**config.mk**
```make
export PLATFORM = ihp-sg13g2
export DESIGN_NAME = ts_fifo_read_ctrl_flat
export DESIGN_NICKNAME = d
export VERILOG_FILES = /design/src/rtl/ts_fifo_read_ctrl_pkg.sv /design/src/rtl/ts_fifo_read_ctrl_if.sv /design/src/rtl/ts_fifo_read_ctrl_out_buf.sv /design/src/rtl/ts_fifo_read_ctrl.sv /design/src/flat_wrapper.sv
export SDC_FILE = /design/constraint.sdc
export NUM_CORES = 1
export LEC_CHECK = 0
export BUFFER_PORTS_ARGS = -buffer_cell sg13g2_buf_2
export CELL_PAD_IN_SITES_DETAIL_PLACEMENT = 2
export CELL_PAD_IN_SITES_GLOBAL_PLACEMENT = 2
export CORE_MARGIN = 20
export CORE_UTILIZATION = 39
export CTS_CLUSTER_SIZE = 7
export DETAILED_ROUTE_END_ITERATION = 10
export GPL_TIMING_DRIVEN = 0
export PLACE_DENSITY = 0.79
export SYNTH_ARGS = -nofsm -noshare
export SYNTH_HDL_FRONTEND = slang
export SYNTH_HIERARCHICAL = 1
export SYNTH_SLANG_ARGS = --single-unit
```
**constraint.sdc**
```tcl
create_clock -name rclk -period 2.2 [get_ports rclk]
set_input_delay 0.44 -clock rclk [delete_from_list [all_inputs] [get_ports rclk]]
set_output_delay 0.44 -clock rclk [all_outputs]
set_load 0.05 [all_outputs]
```
**src/rtl/ts_fifo_read_ctrl_pkg.sv**
```systemverilog
// ---------------------------------------------------------------------------
// ts_pkg
// Shared constants for the TS FIFO read-side sequencer: default packet
// length, the MPEG-TS sync byte and the controller state encoding.
// States are plain localparam constants so older tools and netlists that
// expect a fixed 3-bit encoding keep working.
// ---------------------------------------------------------------------------
package ts_pkg;

  localparam int         TS_PKT_LEN   = 188;
  localparam logic [7:0] TS_SYNC_BYTE = 8'h47;

  typedef logic [2:0] state_t;

  localparam state_t ST_IDLE = 3'd0;
  localparam state_t ST_CHK  = 3'd1;
  localparam state_t ST_HUNT = 3'd2;
  localparam state_t ST_PKT  = 3'd3;
  localparam state_t ST_GAP  = 3'd4;

endpackage

```
**src/rtl/ts_fifo_read_ctrl_if.sv**
```systemverilog
// ---------------------------------------------------------------------------
// ts_fifo_read_ctrl_if
// Bundles the FIFO read port and the downstream byte stream.
//   rempty/ren/rdata            : async FIFO read side
//   m_valid/m_ready/m_data/
//   m_sop/m_eop                 : framed output stream
// master = the read controller, slave = FIFO + downstream sink.
// ---------------------------------------------------------------------------
interface ts_fifo_read_ctrl_if #(
  parameter int DATA_WIDTH = 8
);

  logic                  rempty;
  logic                  ren;
  logic [DATA_WIDTH-1:0] rdata;
  logic                  m_valid;
  logic                  m_ready;
  logic [DATA_WIDTH-1:0] m_data;
  logic                  m_sop;
  logic                  m_eop;

  modport master (
    input  rempty, rdata, m_ready,
    output ren, m_valid, m_data, m_sop, m_eop
  );

  modport slave (
    output rempty, rdata, m_ready,
    input  ren, m_valid, m_data, m_sop, m_eop
  );

endinterface

```
**src/rtl/ts_fifo_read_ctrl_out_buf.sv**
```systemverilog
// ---------------------------------------------------------------------------
// ts_out_buf
// Two-entry output skid buffer holding {sop, eop, data}.
// Ports:
//   rclk, rrst         : clock, async active-high reset
//   push, push_sop,
//   push_eop, push_data: write one entry (caller guarantees space)
//   ready              : downstream accept
//   pop                : valid && ready, reported back to the controller
//   occupancy          : entries held (0..2)
//   valid, data,
//   sop, eop           : head entry, stable until popped
// ---------------------------------------------------------------------------
module ts_out_buf #(
  parameter int DATA_WIDTH = 8
) (
  input  logic                  rclk,
  input  logic                  rrst,
  input  logic                  push,
  input  logic                  push_sop,
  input  logic                  push_eop,
  input  logic [DATA_WIDTH-1:0] push_data,
  input  logic                  ready,
  output logic                  pop,
  output logic [1:0]            occupancy,
  output logic                  valid,
  output logic [DATA_WIDTH-1:0] data,
  output logic                  sop,
  output logic                  eop
);

  logic [DATA_WIDTH+1:0] mem [2];
  logic                  wptr;
  logic                  rptr;

  assign valid = (occupancy != 2'd0);
  assign pop   = valid && ready;
  assign {sop, eop, data} = mem[rptr];

  // Entries are cleared on reset so the stream outputs read as zero.
  always_ff @(posedge rclk or posedge rrst) begin
    if (rrst) begin
      mem[0]    <= '0;
      mem[1]    <= '0;
      wptr      <= 1'b0;
      rptr      <= 1'b0;
      occupancy <= 2'd0;
    end else begin
      if (push) begin
        mem[wptr] <= {push_sop, push_eop, push_data};
        wptr      <= ~wptr;
      end
      if (pop) begin
        rptr <= ~rptr;
      end
      occupancy <= occupancy + {1'b0, push} - {1'b0, pop};
    end
  end

endmodule

```
**src/rtl/ts_fifo_read_ctrl.sv**
```systemverilog
// ---------------------------------------------------------------------------
// ts_fifo_read_ctrl
// Read-side sequencer for the TS async FIFO. Aligns on the sync byte,
// forwards 188-byte packets with SOP/EOP and paces packets with a
// programmable idle gap.
// Ports:
//   rclk, rrst      : read clock, async active-high reset
//   enable          : run request, sampled only at packet boundaries
//   gap_cycles      : idle cycles enforced after each packet
//   bus (master)    : FIFO read port + output stream
//   locked          : sync acquired
//   pkt_count       : packets fully fetched (wraps)
//   sync_err_count  : sync checks failed while locked (saturates)
// ---------------------------------------------------------------------------
module ts_fifo_read_ctrl
  import ts_pkg::*;
#(
  parameter int                    DATA_WIDTH = 8,
  parameter int                    PKT_LEN    = TS_PKT_LEN,
  parameter logic [DATA_WIDTH-1:0] SYNC_BYTE  = TS_SYNC_BYTE,
  parameter int                    GAP_W      = 16,
  parameter int                    CNT_W      = 16
) (
  input  logic             rclk,
  input  logic             rrst,
  input  logic             enable,
  input  logic [GAP_W-1:0] gap_cycles,
  ts_fifo_read_ctrl_if.master bus,
  output logic             locked,
  output logic [CNT_W-1:0] pkt_count,
  output logic [CNT_W-1:0] sync_err_count
);

  localparam int                FCNT_W = $clog2(PKT_LEN + 1);
  localparam logic [FCNT_W-1:0] LEN_C  = FCNT_W'(PKT_LEN);
  localparam logic [FCNT_W-1:0] LAST_C = FCNT_W'(PKT_LEN - 1);

  state_t            state;
  logic              inflight;
  logic [FCNT_W-1:0] fcnt;
  logic [FCNT_W-1:0] acnt;
  logic [GAP_W-1:0]  gcnt;
  logic              fetch;
  logic              push;
  logic              push_sop;
  logic              push_eop;
  logic              pop;
  logic [1:0]        occupancy;
  logic              space_ok;
  logic              is_sync;
  state_t            boundary_state;

  // A byte fetched last cycle is on rdata now.
  assign is_sync        = (bus.rdata == SYNC_BYTE);
  assign boundary_state = enable ? ST_CHK : ST_IDLE;

  // Counts bytes already held plus the one in flight, minus the one leaving
  // this cycle, so a new fetch can never find the buffer full on arrival.
  assign space_ok = ({1'b0, occupancy} + {2'b00, inflight} - {2'b00, pop}) < 3'd2;

  // CHK/HUNT fetch one byte at a time; PKT streams while space allows.
  always_comb begin
    fetch = 1'b0;
    case (state)
      ST_CHK, ST_HUNT: fetch = !inflight && space_ok;
      ST_PKT:          fetch = (fcnt < LEN_C) && space_ok;
      default:         fetch = 1'b0;
    endcase
    fetch = fetch && !bus.rempty;
  end

  assign bus.ren = fetch;

  // Arriving bytes are pushed when they are the sync byte of a new packet
  // or any byte inside a packet; acnt tracks the arrival index for EOP.
  always_comb begin
    push     = 1'b0;
    push_sop = 1'b0;
    push_eop = 1'b0;
    if (inflight) begin
      case (state)
        ST_CHK, ST_HUNT: begin
          push     = is_sync;
          push_sop = is_sync;
        end
        ST_PKT: begin
          push     = 1'b1;
          push_eop = (acnt == LAST_C);
        end
        default: push = 1'b0;
      endcase
    end
  end

  ts_out_buf #(
    .DATA_WIDTH(DATA_WIDTH)
  ) u_out_buf (
    .rclk      (rclk),
    .rrst      (rrst),
    .push      (push),
    .push_sop  (push_sop),
    .push_eop  (push_eop),
    .push_data (bus.rdata),
    .ready     (bus.m_ready),
    .pop       (pop),
    .occupancy (occupancy),
    .valid     (bus.m_valid),
    .data      (bus.m_data),
    .sop       (bus.m_sop),
    .eop       (bus.m_eop)
  );

  // Main sequencer. The gap value is latched with the final fetch so later
  // changes to gap_cycles only affect the following packet; the gap itself
  // is timed from EOP arrival so FIFO stalls never shorten it.
  always_ff @(posedge rclk or posedge rrst) begin
    if (rrst) begin
      state          <= ST_IDLE;
      inflight       <= 1'b0;
      fcnt           <= '0;
      acnt           <= '0;
      gcnt           <= '0;
      locked         <= 1'b0;
      pkt_count      <= '0;
      sync_err_count <= '0;
    end else begin
      inflight <= fetch;

      if (fetch && (state == ST_PKT)) begin
        fcnt <= fcnt + FCNT_W'(1);
        if (fcnt == LAST_C) begin
          pkt_count <= pkt_count + CNT_W'(1);
          gcnt      <= gap_cycles;
        end
      end

      case (state)
        ST_IDLE: begin
          if (enable) begin
            state <= ST_CHK;
          end
        end
        ST_CHK, ST_HUNT: begin
          if (inflight) begin
            if (is_sync) begin
              locked <= 1'b1;
              fcnt   <= FCNT_W'(1);
              acnt   <= FCNT_W'(1);
              state  <= ST_PKT;
            end else begin
              if (locked && (sync_err_count != '1)) begin
                sync_err_count <= sync_err_count + CNT_W'(1);
              end
              locked <= 1'b0;
              state  <= ST_HUNT;
            end
          end
        end
        ST_PKT: begin
          if (inflight) begin
            acnt <= acnt + FCNT_W'(1);
            if (acnt == LAST_C) begin
              state <= (gcnt == '0) ? boundary_state : ST_GAP;
            end
          end
        end
        ST_GAP: begin
          gcnt <= gcnt - GAP_W'(1);
          if (gcnt <= GAP_W'(1)) begin
            state <= boundary_state;
          end
        end
        default: state <= ST_IDLE;
      endcase
    end
  end

endmodule
```
**src/flat_wrapper.sv**
```systemverilog
// flat-port wrapper written by rule: the top's interface ports become plain ports
module ts_fifo_read_ctrl_flat import ts_pkg::*;
#(
  parameter int                    DATA_WIDTH = 8,
  parameter int                    PKT_LEN    = TS_PKT_LEN,
  parameter logic [DATA_WIDTH-1:0] SYNC_BYTE  = TS_SYNC_BYTE,
  parameter int                    GAP_W      = 16,
  parameter int                    CNT_W      = 16
)
  (rclk, rrst, enable, gap_cycles, locked, pkt_count, sync_err_count, bus_rempty, bus_rdata, bus_m_ready, bus_ren, bus_m_valid, bus_m_data, bus_m_sop, bus_m_eop);
  ts_fifo_read_ctrl_if #(.DATA_WIDTH(DATA_WIDTH)) bus_i ();
  input  logic rclk;
  input  logic rrst;
  input  logic enable;
  input  logic [GAP_W-1:0] gap_cycles;
  output logic locked;
  output logic [CNT_W-1:0] pkt_count;
  output logic [CNT_W-1:0] sync_err_count;
  input wire logic [$bits(bus_i.rempty)-1:0] bus_rempty;
  input wire logic [$bits(bus_i.rdata)-1:0] bus_rdata;
  input wire logic [$bits(bus_i.m_ready)-1:0] bus_m_ready;
  output wire logic [$bits(bus_i.ren)-1:0] bus_ren;
  output wire logic [$bits(bus_i.m_valid)-1:0] bus_m_valid;
  output wire logic [$bits(bus_i.m_data)-1:0] bus_m_data;
  output wire logic [$bits(bus_i.m_sop)-1:0] bus_m_sop;
  output wire logic [$bits(bus_i.m_eop)-1:0] bus_m_eop;
  assign bus_i.rempty = bus_rempty;
  assign bus_i.rdata = bus_rdata;
  assign bus_i.m_ready = bus_m_ready;
  assign bus_ren = bus_i.ren;
  assign bus_m_valid = bus_i.m_valid;
  assign bus_m_data = bus_i.m_data;
  assign bus_m_sop = bus_i.m_sop;
  assign bus_m_eop = bus_i.m_eop;
  ts_fifo_read_ctrl #(.DATA_WIDTH(DATA_WIDTH), .PKT_LEN(PKT_LEN), .SYNC_BYTE(SYNC_BYTE), .GAP_W(GAP_W), .CNT_W(CNT_W)) u_core (.rclk(rclk), .rrst(rrst), .enable(enable), .gap_cycles(gap_cycles), .bus(bus_i), .locked(locked), .pkt_count(pkt_count), .sync_err_count(sync_err_count));
endmodule
```
==> metrics.md, run 1 <==
| Metric | Value |
|---|---|
| Dpl hpwl | `15100 um` |
| Wire length reported by the detailed router | `20000 um` |
| Ports | `74` |
| H-tree levels | `4` |
| Period utilization | `93.8%` |
| Number of buffers created by CTS | `17` |
| Most common library cell in the layout ignoring fill and taps | `sg13g2_dfrbpq_1` |
| Overall overflow remaining after global route | `0` |
| Combinational family with the most area after synthesis | `simple AND/OR/NAND/NOR gates` |
| Fraction of the mapped netlist area in compound gates | `7.58%` |
| Post-route ant nets | `0` |
| Total placed cells including tap cells | `604` |
| Yosys Warn Count | `5` |
| Final weighted congestion in routability-driven placement | `0.520` |
| Mapped Nets | `530` |
| Number of flip-flops and latches in the synthesized netlist | `93` |
| Clock tree from TritonCTS | `done` |
| Status | `finished with violations` |
| Critical Path Sink Type | `output port` |
| Fraction of final layout cells sized beyond drive strength 1 | `18.8%` |
| Clk sinks | `93` |
| Peak supply drop | `4.25 mV` |
| Number of detailed-route iterations in the first pass | `4` |
| Filler cells | `1405` |
| XOR/XNOR share of the synthesized area | `5.19%` |
| Placed inst area | `0.00983 mm2` |
| Wire length of the first global-routing pass | `31300 um` |
| Clock latency of the later-clocked register in the worst-skew pair | `300 ps` |
| Multiplexer area fraction after synthesis | `8.31%` |
| Post-synthesis to final-layout area growth | `18.9%` |
| Summed instance area of the synthesized netlist | `0.00895 mm2` |
| Pin count of the biggest net entering global routing | `17` |
| Primary flip-flop cell chosen by synthesis mapping | `sg13g2_dfrbpq_1` |
| Placeable core region | `0.0223 mm2` |
| Initial drt markers | `237` |
| Post-layout instance area | `0.0106 mm2` |
| Type of the worst setup path | `flop to output port` |
| Vias after detailed routing | `4080` |
| Mean post-synth cell area | `17.9 um2` |
| Synthesized instance count | `501` |
| Area of the die | `0.0367 mm2` |
| Lkg Pwr | `779 nW` |
| Number of input and output port buffers inserted | `73` |
| Sort of element at the start of the critical path | `flop` |
| Layout net count | `652` |
| Via count of the first global-routing pass | `4409` |
| Clock-pin slew of the registers on the worst-case setup and hold paths | `30 ps` |
| Horiz. Die Dim | `191 um` |
| Crit path max fanout | `8` |
| Well-tap cell count | `0` |
| Commonest cells after routing, fill and taps aside | `sg13g2_dfrbpq_1 (91), sg13g2_buf_2 (82), sg13g2_buf_1 (47), sg13g2_mux2_1 (41), sg13g2_inv_1 (30)` |
| Buffer depth of the longest clock path | `2` |
| Simple-gate area share of the yosys netlist | `22.4%` |
| Tightest Pin Transition | `346 ps` |
| Diodes inserted | `0` |
| Clk Tree Root Cell | `sg13g2_buf_8` |
| Maximum clock rate | `484 MHz` |
| DRC errors left | `0` |
| Share of the yosys chip area belonging to registers | `50.9%` |
| Class of the tightest hold or removal check | `flop to flop` |
| Violated checks | `max-fanout violations` |
| Die Ht | `191 um` |
| Max-capacitance violation count | `0` |
| Std cell rows | `39` |
| Power per standard cell area | `554 mW/mm2` |
| Mean number of vias per cell | `6.54` |
| Final non-filler cell total | `624` |
| Initial Util | `40.2%` |
| Post-CTS setup-driven buffer insertion count | `0` |
| Pins Over Slew Limit | `0` |
| Number of max-fanout violations in the final report | `1` |
| Time the worst path needs with I/O delays and setup | `2060 ps` |
| Data arrival time of the worst path | `1620 ps` |
| Setup-violating endpoint count in the final report | `0` |
| Combined global-route utilization of all metal layers | `7.48%` |
| Hold violation count in the final report | `0` |
| Relative max-transition margin | `86.2%` |
| R2R Setup Slk | `410 ps` |
| Final core utilization | `47.7%` |
| Wire length per cell | `32.1 um` |
| Worst Clk Skew | `3.76 ps` |
| Cts hold-fix bufs | `0` |
| Antenna violations before repair | `0` |
| Synth cell types | `32` |
| Required time at the endpoint of the critical path | `1760 ps` |
## per-stage QoR
stage          total power (W)  hold slack [ps]  setup slack (ps)  TNS [ps]
5_1_grt                0.00613              290             -3.63     -3.63
3_3_place_gp           0.00419              267              -298    -18850
2_1_floorplan          0.00389              275               231         0
4_1_cts                0.00594              284              11.1         0
6_report               0.00590              279               136         0
3_5_place_dp           0.00428              283              -454     -6650
## critical path, cell delays in order (launching register included)
cell and delay (ps):
sg13g2_dfrbpq_1 190, sg13g2_buf_8 80, sg13g2_buf_1 160, sg13g2_or3_1 200, sg13g2_a21oi_1 90, sg13g2_o21ai_1 70
sg13g2_buf_1 100, sg13g2_buf_2 140, sg13g2_nor3_2 140, sg13g2_buf_4 170
## timing repair
item	CTS	global route
gates cloned	0	0
endpoints found under the setup margin	17	9
endpoints found under the hold margin	0	0
resized for setup	5	6
## logic make-up (layout without fill, tap and decap cells)
group | count (synthesis) | in the layout
buf+inv | 62 | 185
xor+xnor | 32 | 32
flops | 93 | 93
simple gates | 210 | 210
mux | 41 | 41
compound gates | 63 | 63
## state kept, by name, indices dropped and copies added (netlist names), 2 cells and up
signal	flops
u_core/acnt	8
u_core/fcnt	8
u_core/gcnt	16
u_core/pkt_count	16
u_core/state	3
u_core/sync_err_count	16
u_core/u_out_buf/mem	20
u_core/u_out_buf/occupancy	2
## final timing paths
kind                                                  startpoint                                   end  depth (start not counted)
min in group asynchronous                                   rrst            u_core/gcnt[1]$_DFFE_PP0P_                          3
worst min-delay path            u_core/pkt_count[15]$_DFFE_PP0P_      u_core/pkt_count[15]$_DFFE_PP0P_                          1
worst max register to register       u_core/state[2]$_DFFE_PP0P_       u_core/pkt_count[2]$_DFFE_PP0P_                          9
worst min register to register  u_core/pkt_count[15]$_DFFE_PP0P_      u_core/pkt_count[15]$_DFFE_PP0P_                          1
worst max-delay path                 u_core/state[2]$_DFFE_PP0P_                               bus_ren                          9
max in group asynchronous                                   rrst  u_core/sync_err_count[8]$_DFFE_PP0P_                          5
## final cells by class
cell class / instances / area [um2] / area share (%)
flip-flops and latches: 93 / 4560 / 42.9
multi-input cells: 346 / 3920 / 36.8
repair buffers: 103 / 889 / 8.36
clock buffers: 17 / 749 / 7.04
plain buffers: 33 / 343 / 3.22
inverters: 29 / 161 / 1.52
clock inverters: 3 / 16.3 / 0.154
## routing by layer
layer	routed length (um)	vias to the layer above	global-route usage [%]
Metal4	305	0	0
Metal3	8480	50	11.1
Metal2	11200	1944	19.8
Metal5	0	-	0
Metal1	-	2086	-
## synthesized netlist by cell type (8+ instances only)
cell type,count,area (um2)
sg13g2_nor2b_1,14,127
sg13g2_a22oi_1,8,86.8
sg13g2_mux2_1,41,744
sg13g2_o21ai_1,19,172
sg13g2_nand2b_1,12,109
sg13g2_nand3_1,21,191
sg13g2_xor2_1,14,203
sg13g2_inv_1,29,158
sg13g2_nor4_1,21,229
sg13g2_nor2_1,26,189
sg13g2_dfrbpq_1,93,4560
sg13g2_a21oi_1,14,127
sg13g2_and2_1,14,127
sg13g2_nand2_1,22,160
sg13g2_nand4_1,12,131
sg13g2_and4_1,8,116
sg13g2_nor3_1,30,272
sg13g2_a21o_1,15,191
sg13g2_buf_2,8,72.6
sg13g2_or2_1,10,90.7
sg13g2_xnor2_1,18,261
sg13g2_buf_1,19,138
## power breakdown
part	total, W	switching [W]	internal, W
Combinational	0.00136	0.000781	0.000581
Clock	0.00161	0.000517	0.00109
Sequential	0.00292	0.000175	0.00275
No activity file was read; power rests on OpenSTA's default activity.
==> run 2, diff against run 1 <==
Settings changed: ABC_AREA set to 1, CORE_UTILIZATION 39 to 38, PLACE_DENSITY 0.79 to 0.8, SYNTH_HIERARCHICAL 1 to not set.
==> run 2 against run 1 <==
Compared with the run above: the flow still finishes with violations (max-fanout violations); synthesized area is 3.7% lower; register-to-register slack worse by 200 ps; fmax is 4.0% higher; flip-flop and latch count stayed put; clock skew is 4.6 ps higher; global-route usage is 0.17 points lower; total power is 2.4% higher; core utilization is 1.4 points lower; wire length is 4.8% lower; largest cell class unchanged; largest power group unchanged.
==> metrics.md, run 2 <==
| Metric | Value |
|---|---|
| Data arrival time of the worst path | `2150 ps (+530 ps)` |
| Clk sinks | `93 (unchanged)` |
| Required time at the endpoint of the critical path | `2370 ps (+610 ps)` |
| RSZ-0062 raised after global routing | `no` |
| Synth cell types | `29 (-9.4%)` |
| Dpl hpwl | `14900 um (-1.1%)` |
| Worst-case hold path end point | `u_core.u_out_buf.mem[9]$_DFFE_PP0P_` |
| Peak supply drop | `34.8 mV (+720%)` |
| Cts hold-fix bufs | `0 (unchanged)` |
| Via count of the first global-routing pass | `4419 (+0.23%)` |
| Clk Tree Root Cell | `sg13g2_buf_8` |
| Total placed cells including tap cells | `650 (+7.6%)` |
| Initial Util | `38.9% (-1.2 points)` |
| DRC errors left | `0 (unchanged)` |
| Top cells by area, synth | `sg13g2_dfrbpq_1 (53%), sg13g2_nand2_1 (7.0%), sg13g2_nor2_1 (5.1%), sg13g2_xnor2_1 (5.1%), sg13g2_o21ai_1 (5.1%)` |
| Mean post-synth cell area | `15.7 um2 (-12%)` |
| Crit path max fanout | `8 (unchanged)` |
| Hold violation count in the final report | `0 (unchanged)` |
| Mapped Nets | `577 (+8.9%)` |
| Lkg Pwr | `784 nW (+0.52%)` |
| Antenna violations before repair | `0 (unchanged)` |
| Yosys Warn Count | `1 (-4)` |
| Number of flip-flops and latches in the synthesized netlist | `93 (unchanged)` |
| Final non-filler cell total | `671 (+7.5%)` |
| Std cell rows | `39 (unchanged)` |
| Area of the die | `0.0363 mm2 (-0.93%)` |
| Worst Clk Skew | `8.36 ps (+4.60 ps)` |
| Violated checks | `max-fanout violations` |
| Relative max-transition margin | `86.1% (about the same)` |
| Wire length reported by the detailed router | `19000 um (-4.8%)` |
| Max-capacitance violation count | `0 (unchanged)` |
| Type of the worst setup path | `flop to flop` |
| Leading cell type by number of instances after synthesis | `sg13g2_dfrbpq_1` |
| Commonest cells after routing, fill and taps aside | `sg13g2_dfrbpq_1 (93), sg13g2_nand2_1 (83), sg13g2_buf_2 (81), sg13g2_inv_1 (64), sg13g2_nor2_1 (60)` |
| R2R Setup Slk | `210 ps (-200 ps)` |
| Power per standard cell area | `588 mW/mm2 (+6.0%)` |
| Clock-pin slew of the registers on the worst-case setup and hold paths | `30 ps (about the same)` |
| Critical Path Sink Type | `flop` |
| Wire length of the first global-routing pass | `30100 um (-3.8%)` |
| Launch point of the worst reg-to-reg path | `u_core.sync_err_count[0]$_DFFE_PP0P_` |
| Launch instance of the worst min-delay path | `u_core.u_out_buf.mem[9]$_DFFE_PP0P_` |
| Filler cells | `1445 (+2.8%)` |
| Synthesized instance count | `548 (+9.4%)` |
| Placeable core region | `0.0221 mm2 (-0.63%)` |
| Most common library cell in the layout ignoring fill and taps | `sg13g2_dfrbpq_1` |
| Multiplexer area fraction after synthesis | `2.11% (-6.2 points)` |
| Cell type with the highest aggregate area in the netlist | `sg13g2_dfrbpq_1` |
| R2R Path End | `u_core.sync_err_count[1]$_DFFE_PP0P_` |
| Post-route ant nets | `0 (unchanged)` |
| XOR/XNOR share of the synthesized area | `5.73% (+0.54 points)` |
| Clock tree from TritonCTS | `done` |
| Final-layout setup total negative slack | `0 ps (unchanged)` |
| PnR Total Power | `0.00603 W (+2.4%)` |
| Primary flip-flop cell chosen by synthesis mapping | `sg13g2_dfrbpq_1` |
| Initial drt markers | `162 (-32%)` |
| Horiz. Die Dim | `191 um (-0.46%)` |
| Setup-violating endpoint count in the final report | `0 (unchanged)` |
| Simple-gate area share of the yosys netlist | `21.8% (-0.63 points)` |
| Number of max-fanout violations in the final report | `1 (unchanged)` |
| Number of flip-flops in the largest register | `20 (unchanged)` |
| H-tree levels | `4 (unchanged)` |
| Number of buffers created by CTS | `17 (unchanged)` |
| Hold depth | `2 (+1)` |
| Final weighted congestion in routability-driven placement | `0.506 (-2.7%)` |
| Maximum clock rate | `504 MHz (+4.0%)` |
| Die Ht | `191 um (-0.46%)` |
| Mean number of vias per cell | `5.91 (-9.6%)` |
| Pin count of the biggest net entering global routing | `17 (unchanged)` |
| Buffer depth of the longest clock path | `2 (unchanged)` |
| Vias after detailed routing | `3966 (-2.8%)` |
| Cell types with the highest counts after synthesis | `sg13g2_dfrbpq_1 (93), sg13g2_nand2_1 (83), sg13g2_inv_1 (62)` |
| Number of input and output port buffers inserted | `73 (unchanged)` |
| Post-synthesis to final-layout area growth | `19.2%` |
| Combinational family with the most area after synthesis | `simple AND/OR/NAND/NOR gates` |
| Combined global-route utilization of all metal layers | `7.31% (-0.17 points)` |
| Time the worst path needs with I/O delays and setup | `1990 ps (-78.9 ps)` |
| Post-synth top area share | `52.9% (+2.0 points)` |
| Fraction of the mapped netlist area in compound gates | `11.3% (+3.7 points)` |
| Overall overflow remaining after global route | `0 (unchanged)` |
| Sort of element at the start of the critical path | `flop` |
| Layout net count | `699 (+7.2%)` |
| Ports | `74 (unchanged)` |
| Diodes inserted | `0 (unchanged)` |
| Share of the yosys chip area belonging to registers | `52.9% (+2.0 points)` |
| Clock latency of the later-clocked register in the worst-skew pair | `300 ps (about the same)` |
| Pins Over Slew Limit | `0 (unchanged)` |
| Period utilization | `90.3% (-3.6 points)` |
| Summed instance area of the synthesized netlist | `0.00862 mm2 (-3.7%)` |
| Class of the tightest hold or removal check | `flop to flop` |
| Well-tap cell count | `0 (unchanged)` |
| Wire length per cell | `28.4 um (-12%)` |
| Register bank with the most flops | `u_core.u_out_buf.mem` |
| Tightest Pin Transition | `348 ps (+1.55 ps)` |
| Status | `finished with violations` |
| Logic depth of the worst register-to-register path | `12 (+3)` |
| Number of detailed-route iterations in the first pass | `4 (unchanged)` |
| Fraction of final layout cells sized beyond drive strength 1 | `18.3% (-0.42 points)` |
## run 2: cell types whose count changed in the layout (fill, tap and decap cells not counted), moves of 10 or more
cell	before	now
sg13g2_nand2_1	20	83
sg13g2_inv_1	30	64
sg13g2_nor2_1	26	60
sg13g2_a21oi_1	14	47
sg13g2_mux2_1	41	10
sg13g2_o21ai_1	19	48
sg13g2_nor4_1	20	3
sg13g2_nor3_1	29	13
sg13g2_buf_1	47	35
sg13g2_xnor2_1	18	30
sg13g2_and2_1	14	3
sg13g2_a21o_1	15	5
sg13g2_or2_1	10	0
sg13g2_xor2_1	14	4
## run 2: cell families (layout without fill, tap and decap cells)
family                    after synthesis  count (layout)
muxes                                  10              10
AOI/OAI and AO/OA                     104             104
xor gates and xnor gates               34              34
and+or+nand+nor                       224             224
DFF                                    93              93
buffers and inverters                  83             206
## run 2: layer usage
metal   up-vias  global-route usage, %  wire, um
Metal3       22                   10.6      7710
Metal1     2105                      -         -
Metal4        0                      0        88
Metal5        -                      0         0
Metal2     1839                   19.7     11300
## run 2: critical path, cell delays in order, from the launching register on
cell and delay, ps:
sg13g2_dfrbpq_1 230, sg13g2_nand2_2 90, sg13g2_nor3_2 140, sg13g2_nand4_1 240
sg13g2_nor3_2 170, sg13g2_nand3_1 210, sg13g2_nor2_2 120, sg13g2_nand3_1 110
sg13g2_nand2_2 100, sg13g2_buf_8 100, sg13g2_buf_1 180, sg13g2_nand2_1 100
sg13g2_o21ai_1 60
## run 2: metrics by stage
stage	area, um2	hold slack (ps)	utilization, %	setup slack [ps]
global placement	9280	278	41.9	177
global route	10300	317	46.4	6.67
CTS	10300	293	46.3	117
detailed placement	9490	285	42.9	-193
floorplan	8620	264	-	560
finish	10300	291	46.4	214
## run 2: final cells by class
cell class	count	area, um2	share of cell area [%]
plain buffers	15	152	1.48
clock buffers	17	749	7.30
clock inverters	3	16.3	0.159
inverters	68	386	3.76
multi-input cells	372	3530	34.3
flip-flops and latches	93	4560	44.4
repair buffers	103	884	8.60
## run 2: worst max-delay path by stage
| stage | startpoint | to | slack, ps | cells after the start |
|---|---|---|---|---|
| after floorplan | u_core.sync_err_count[0]$_DFFE_PP0P_ | u_core.sync_err_count[5]$_DFFE_PP0P_ | 560 | 11 |
| after global placement | bus_rdata[3] | u_core.u_out_buf.mem[1]$_DFFE_PP0P_ | 180 | 11 |
| after detailed placement | bus_rdata[3] | u_core.u_out_buf.mem[18]$_DFFE_PP0P_ | -190 | 14 |
| after CTS | bus_rdata[3] | u_core.u_out_buf.mem[18]$_DFFE_PP0P_ | 120 | 14 |
| after global routing | u_core.sync_err_count[0]$_DFFE_PP0P_ | u_core.sync_err_count[1]$_DFFE_PP0P_ | 7 | 12 |
| final | u_core.sync_err_count[0]$_DFFE_PP0P_ | u_core.sync_err_count[1]$_DFFE_PP0P_ | 210 | 12 |
## run 2: report_power, final
group	internal [W]	switching, W
Combinational	0.000475	0.000837
Clock	0.00109	0.000515
Sequential	0.00291	0.000207
## run 2: timing repair
| action | 4_1_cts | 5_1_grt |
|---|---|---|
| setup endpoints to repair | 0 | 15 |
| gates resized for setup | 0 | 2 |
| hold endpoints to repair | 0 | 0 |
| setup buffers | 0 | 1 |
==> run 3, diff against run 2 <==
Settings changed: ABC_AREA 1 to not set, CELL_PAD_IN_SITES_DETAIL_PLACEMENT 2 to 1, CORE_UTILIZATION 38 to 39, RECOVER_POWER set to 100.
==> run 3 against run 2 <==
Compared with the run above: the run still ends with max-fanout violations unresolved; non-clock buffer count grew 9; global-route usage shrank 0.57 points; fmax shrank 3.1%; largest power group unchanged; design area shrank 0.78%; flip-flop and latch count is the same; clock power is essentially flat; sequential power shrank 12%; highest routed layer is now Metal5; synthesized cell count shrank 11%.
==> metrics.md, run 3 <==
| Metric | Value |
|---|---|
| Status | `finished with violations` |
| Violated checks | `max-fanout violations` |
| Summed instance area of the synthesized netlist | `0.00869 mm2 (+0.78%)` |
| Hold violation count in the final report | `0 (unchanged)` |
| Layout net count | `638 (-8.7%)` |
| Post-synthesis to final-layout area growth | `17.3%` |
| Number of buffers created by CTS | `17 (unchanged)` |
| Dpl hpwl | `13500 um (-9.8%)` |
| Share of the yosys chip area belonging to registers | `52.5% (-0.41 points)` |
| Antenna violations before repair | `0 (unchanged)` |
| Initial drt markers | `267 (+65%)` |
| Number of flip-flops and latches in the synthesized netlist | `93 (unchanged)` |
| Vias after detailed routing | `3823 (-3.6%)` |
| Worst-case hold path end point | `u_core.pkt_count[15]$_DFFE_PP0P_` |
| Final weighted congestion in routability-driven placement | `0.517 (+2.1%)` |
| Yosys Warn Count | `1 (unchanged)` |
| Register bank with the most flops | `u_core.u_out_buf.mem` |
| Launch instance of the worst min-delay path | `u_core.pkt_count[15]$_DFFE_PP0P_` |
| Combined global-route utilization of all metal layers | `6.74% (-0.57 points)` |
| Wire length of the first global-routing pass | `28100 um (-6.6%)` |
| Top cells by area, synth | `sg13g2_dfrbpq_1 (52%), sg13g2_mux2_1 (6.1%), sg13g2_o21ai_1 (4.1%), sg13g2_xnor2_1 (4.0%), sg13g2_a21oi_1 (3.0%)` |
| Number of flip-flops in the largest register | `20 (unchanged)` |
| Cell type with the highest aggregate area in the netlist | `sg13g2_dfrbpq_1` |
| Area of the die | `0.0358 mm2 (-1.4%)` |
| Synthesized instance count | `489 (-11%)` |
| RSZ-0062 raised after global routing | `no` |
| Final-layout setup total negative slack | `0 ps (unchanged)` |
| Mean post-synth cell area | `17.8 um2 (+13%)` |
| Cts hold-fix bufs | `0 (unchanged)` |
| Hold depth | `1 (-1)` |
| R2R Setup Slk | `150 ps (-60 ps)` |
| Worst hold slack after final layout | `278 ps (-13.3 ps)` |
| Number of detailed-route iterations in the first pass | `4 (unchanged)` |
| DRC errors left | `0 (unchanged)` |
| Most common cell type on the critical path | `sg13g2_buf_1` |
| Fraction of final layout cells sized beyond drive strength 1 | `10.5% (-7.8 points)` |
| Post-route setup slack | `151 ps (-63.2 ps)` |
| Buffer depth of the longest clock path | `2 (unchanged)` |
| Max incr delay on CP | `230 ps (about the same)` |
| Mapped Nets | `518 (-10%)` |
| Logic depth of the worst register-to-register path | `12 (unchanged)` |
| Placeable core region | `0.0214 mm2 (-3.5%)` |
| Clk sinks | `93 (unchanged)` |
| Crit path max fanout | `8 (unchanged)` |
| Horiz. Die Dim | `189 um (-0.72%)` |
| Clock tree from TritonCTS | `done` |
| Data arrival time of the worst path | `2230 ps (+80 ps)` |
| Setup-violating endpoint count in the final report | `0 (unchanged)` |
| Clock latency of the later-clocked register in the worst-skew pair | `290 ps (about the same)` |
| Post-CTS setup-driven buffer insertion count | `0 (unchanged)` |
| Filler cells | `1457 (+0.83%)` |
| Number of cells upsized or downsized after cts | `0 (unchanged)` |
| PnR Total Power | `0.00522 W (-14%)` |
| Relative max-transition margin | `83.3% (-2.8 points)` |
| Cell types with the highest counts after synthesis | `sg13g2_dfrbpq_1 (93), sg13g2_o21ai_1 (39), sg13g2_nor2_1 (36)` |
| Pins Over Slew Limit | `0 (unchanged)` |
| Diodes inserted | `0 (unchanged)` |
| R2R Path End | `u_core.u_out_buf.mem[16]$_DFFE_PP0P_` |
| Post-route ant nets | `0 (unchanged)` |
| Pin count of the biggest net entering global routing | `17 (unchanged)` |
| Post-layout instance area | `0.0102 mm2 (-0.78%)` |
| Most common library cell in the layout ignoring fill and taps | `sg13g2_dfrbpq_1` |
| Mean number of vias per cell | `6.27 (+6.0%)` |
| Sort of element at the start of the critical path | `flop` |
| Class of the tightest hold or removal check | `flop to flop` |
| Wire length reported by the detailed router | `17500 um (-7.9%)` |
| Period utilization | `93.1% (+2.9 points)` |
| Power per standard cell area | `512 mW/mm2 (-13%)` |
| Required time at the endpoint of the critical path | `2380 ps (about the same)` |
| Worst Clk Skew | `4.34 ps (-4.01 ps)` |
| Placed inst area | `0.00955 mm2 (+0.63%)` |
| Clock-pin slew of the registers on the worst-case setup and hold paths | `30 ps (about the same)` |
| Cell-by-cell listing of the critical path | `buf_16 -> buf_1 -> nand3b_1 -> buf_4 -> buf_1 -> nor2_2 -> a21oi_2 -> buf_1 -> nor2_1 -> buf_1 -> buf_1 -> mux2_1` |
| Primary flip-flop cell chosen by synthesis mapping | `sg13g2_dfrbpq_1` |
| Standard cell with the maximum stage delay on the critical path | `sg13g2_buf_1` |
| Synth cell types | `35 (+21%)` |
| Leading cell type by number of instances after synthesis | `sg13g2_dfrbpq_1` |
| Peak supply drop | `5.06 mV (-85%)` |
| Commonest cells after routing, fill and taps aside | `sg13g2_dfrbpq_1 (93), sg13g2_buf_1 (89), sg13g2_o21ai_1 (39), sg13g2_nor2_1 (36), sg13g2_inv_1 (35)` |
| Launch point of the worst reg-to-reg path | `u_core.state[0]$_DFFE_PP0P_` |
| Number of max-fanout violations in the final report | `1 (unchanged)` |
| Well-tap cell count | `0 (unchanged)` |
| H-tree levels | `4 (unchanged)` |
| Via count of the first global-routing pass | `4130 (-6.5%)` |
| Type of the worst setup path | `flop to flop` |
| Ports | `74 (unchanged)` |
| Tightest Pin Transition | `419 ps (+71.1 ps)` |
| Max-capacitance violation count | `0 (unchanged)` |
| Die Ht | `189 um (-0.72%)` |
| Maximum clock rate | `488 MHz (-3.1%)` |
| Wire length per cell | `28.8 um (+1.3%)` |
| Clk Tree Root Cell | `sg13g2_buf_8` |
| Lkg Pwr | `700 nW (-11%)` |
| Initial Util | `40.6% (+1.7 points)` |
| Time the worst path needs with I/O delays and setup | `2050 ps (+63.2 ps)` |
| Std cell rows | `38 (-2.6%)` |
| Number of input and output port buffers inserted | `73 (unchanged)` |
| Post-synth top area share | `52.5% (-0.41 points)` |
| Setup WS pre-CTS | `165 ps (+359 ps)` |
| Overall overflow remaining after global route | `0 (unchanged)` |
| Critical Path Sink Type | `flop` |
[run 3: changes by cell type in the layout (fill, tap and decap cells not counted), moves of 10 or more]
| cell | before | now |
|---|---|---|
| sg13g2_nand2_1 | 83 | 33 |
| sg13g2_a21oi_1 | 47 | 29 |
| sg13g2_nor2_1 | 60 | 36 |
| sg13g2_buf_2 | 81 | 31 |
| sg13g2_inv_1 | 64 | 35 |
| sg13g2_buf_1 | 35 | 89 |
| sg13g2_nand4_1 | 7 | 17 |
| sg13g2_mux2_1 | 10 | 29 |
[run 3: per-stage QoR]
step / utilization, % / cells
floorplan: - / 489
global placement: 43.7 / 562
detailed placement: 44.7 / 590
CTS: 48.3 / 610
global route: 47.7 / 610
finish: 47.7 / 610
[run 3: critical path, delay by kind of cell, from the launching register on]
| kind | cells | cell delay, ps |
|---|---|---|
| buf+inv | 7 | 1030 |
| mux | 1 | 210 |
| simple gates | 3 | 400 |
| flops | 1 | 210 |
| compound gates | 1 | 70 |
[run 3: how the worst max path moves through the flow]
stage                                      startpoint                              endpoint  slack, ps  cells after the start
after global placement                           rrst            u_core.acnt[2]$_DFFE_PP0P_        300                      2
after CTS                 u_core.state[0]$_DFFE_PP0P_   u_core.u_out_buf.mem[2]$_DFFE_PP0P_        170                     13
final                     u_core.state[0]$_DFFE_PP0P_  u_core.u_out_buf.mem[16]$_DFFE_PP0P_        150                     12
after detailed placement  u_core.state[0]$_DFFE_PP0P_  u_core.u_out_buf.mem[17]$_DFFE_PP0P_        170                     12
after floorplan                           bus_m_ready                               bus_ren        220                      5
after global routing      u_core.state[0]$_DFFE_PP0P_            u_core.gcnt[1]$_DFFE_PP0P_         20                     13
[run 3: layout make-up]
cell class | count | area (um2) | area share, %
Buffer | 26 | 296 | 2.90
Clock inverter | 3 | 16.3 | 0.160
Inverter | 33 | 181 | 1.78
Clock buffer | 17 | 749 | 7.35
Multi-Input combinational cell | 337 | 3610 | 35.4
Timing Repair Buffer | 101 | 782 | 7.67
Sequential cell | 93 | 4560 | 44.7
[run 3: layer usage]
layer   track usage, %  up-vias  wire, um
Metal5               0        -         7
Metal1               -     2010         -
Metal2            16.9     1780      9690
Metal3            10.8       29      7680
Metal4               0        4       166
[run 3: cell families after synthesis]
kind of cell	after synthesis	share of synthesized area [%]
compound gates	92	10.7
simple gates	182	19.3
mux	29	6.06
flops	93	52.5
xor+xnor	34	5.68
buf+inv	59	5.79
[run 3: report_power, final]
| group | switching [W] | internal [W] |
|---|---|---|
| Clock | 0.000507 | 0.00109 |
| Combinational | 0.000497 | 0.000367 |
| Sequential | 0.000117 | 0.00264 |
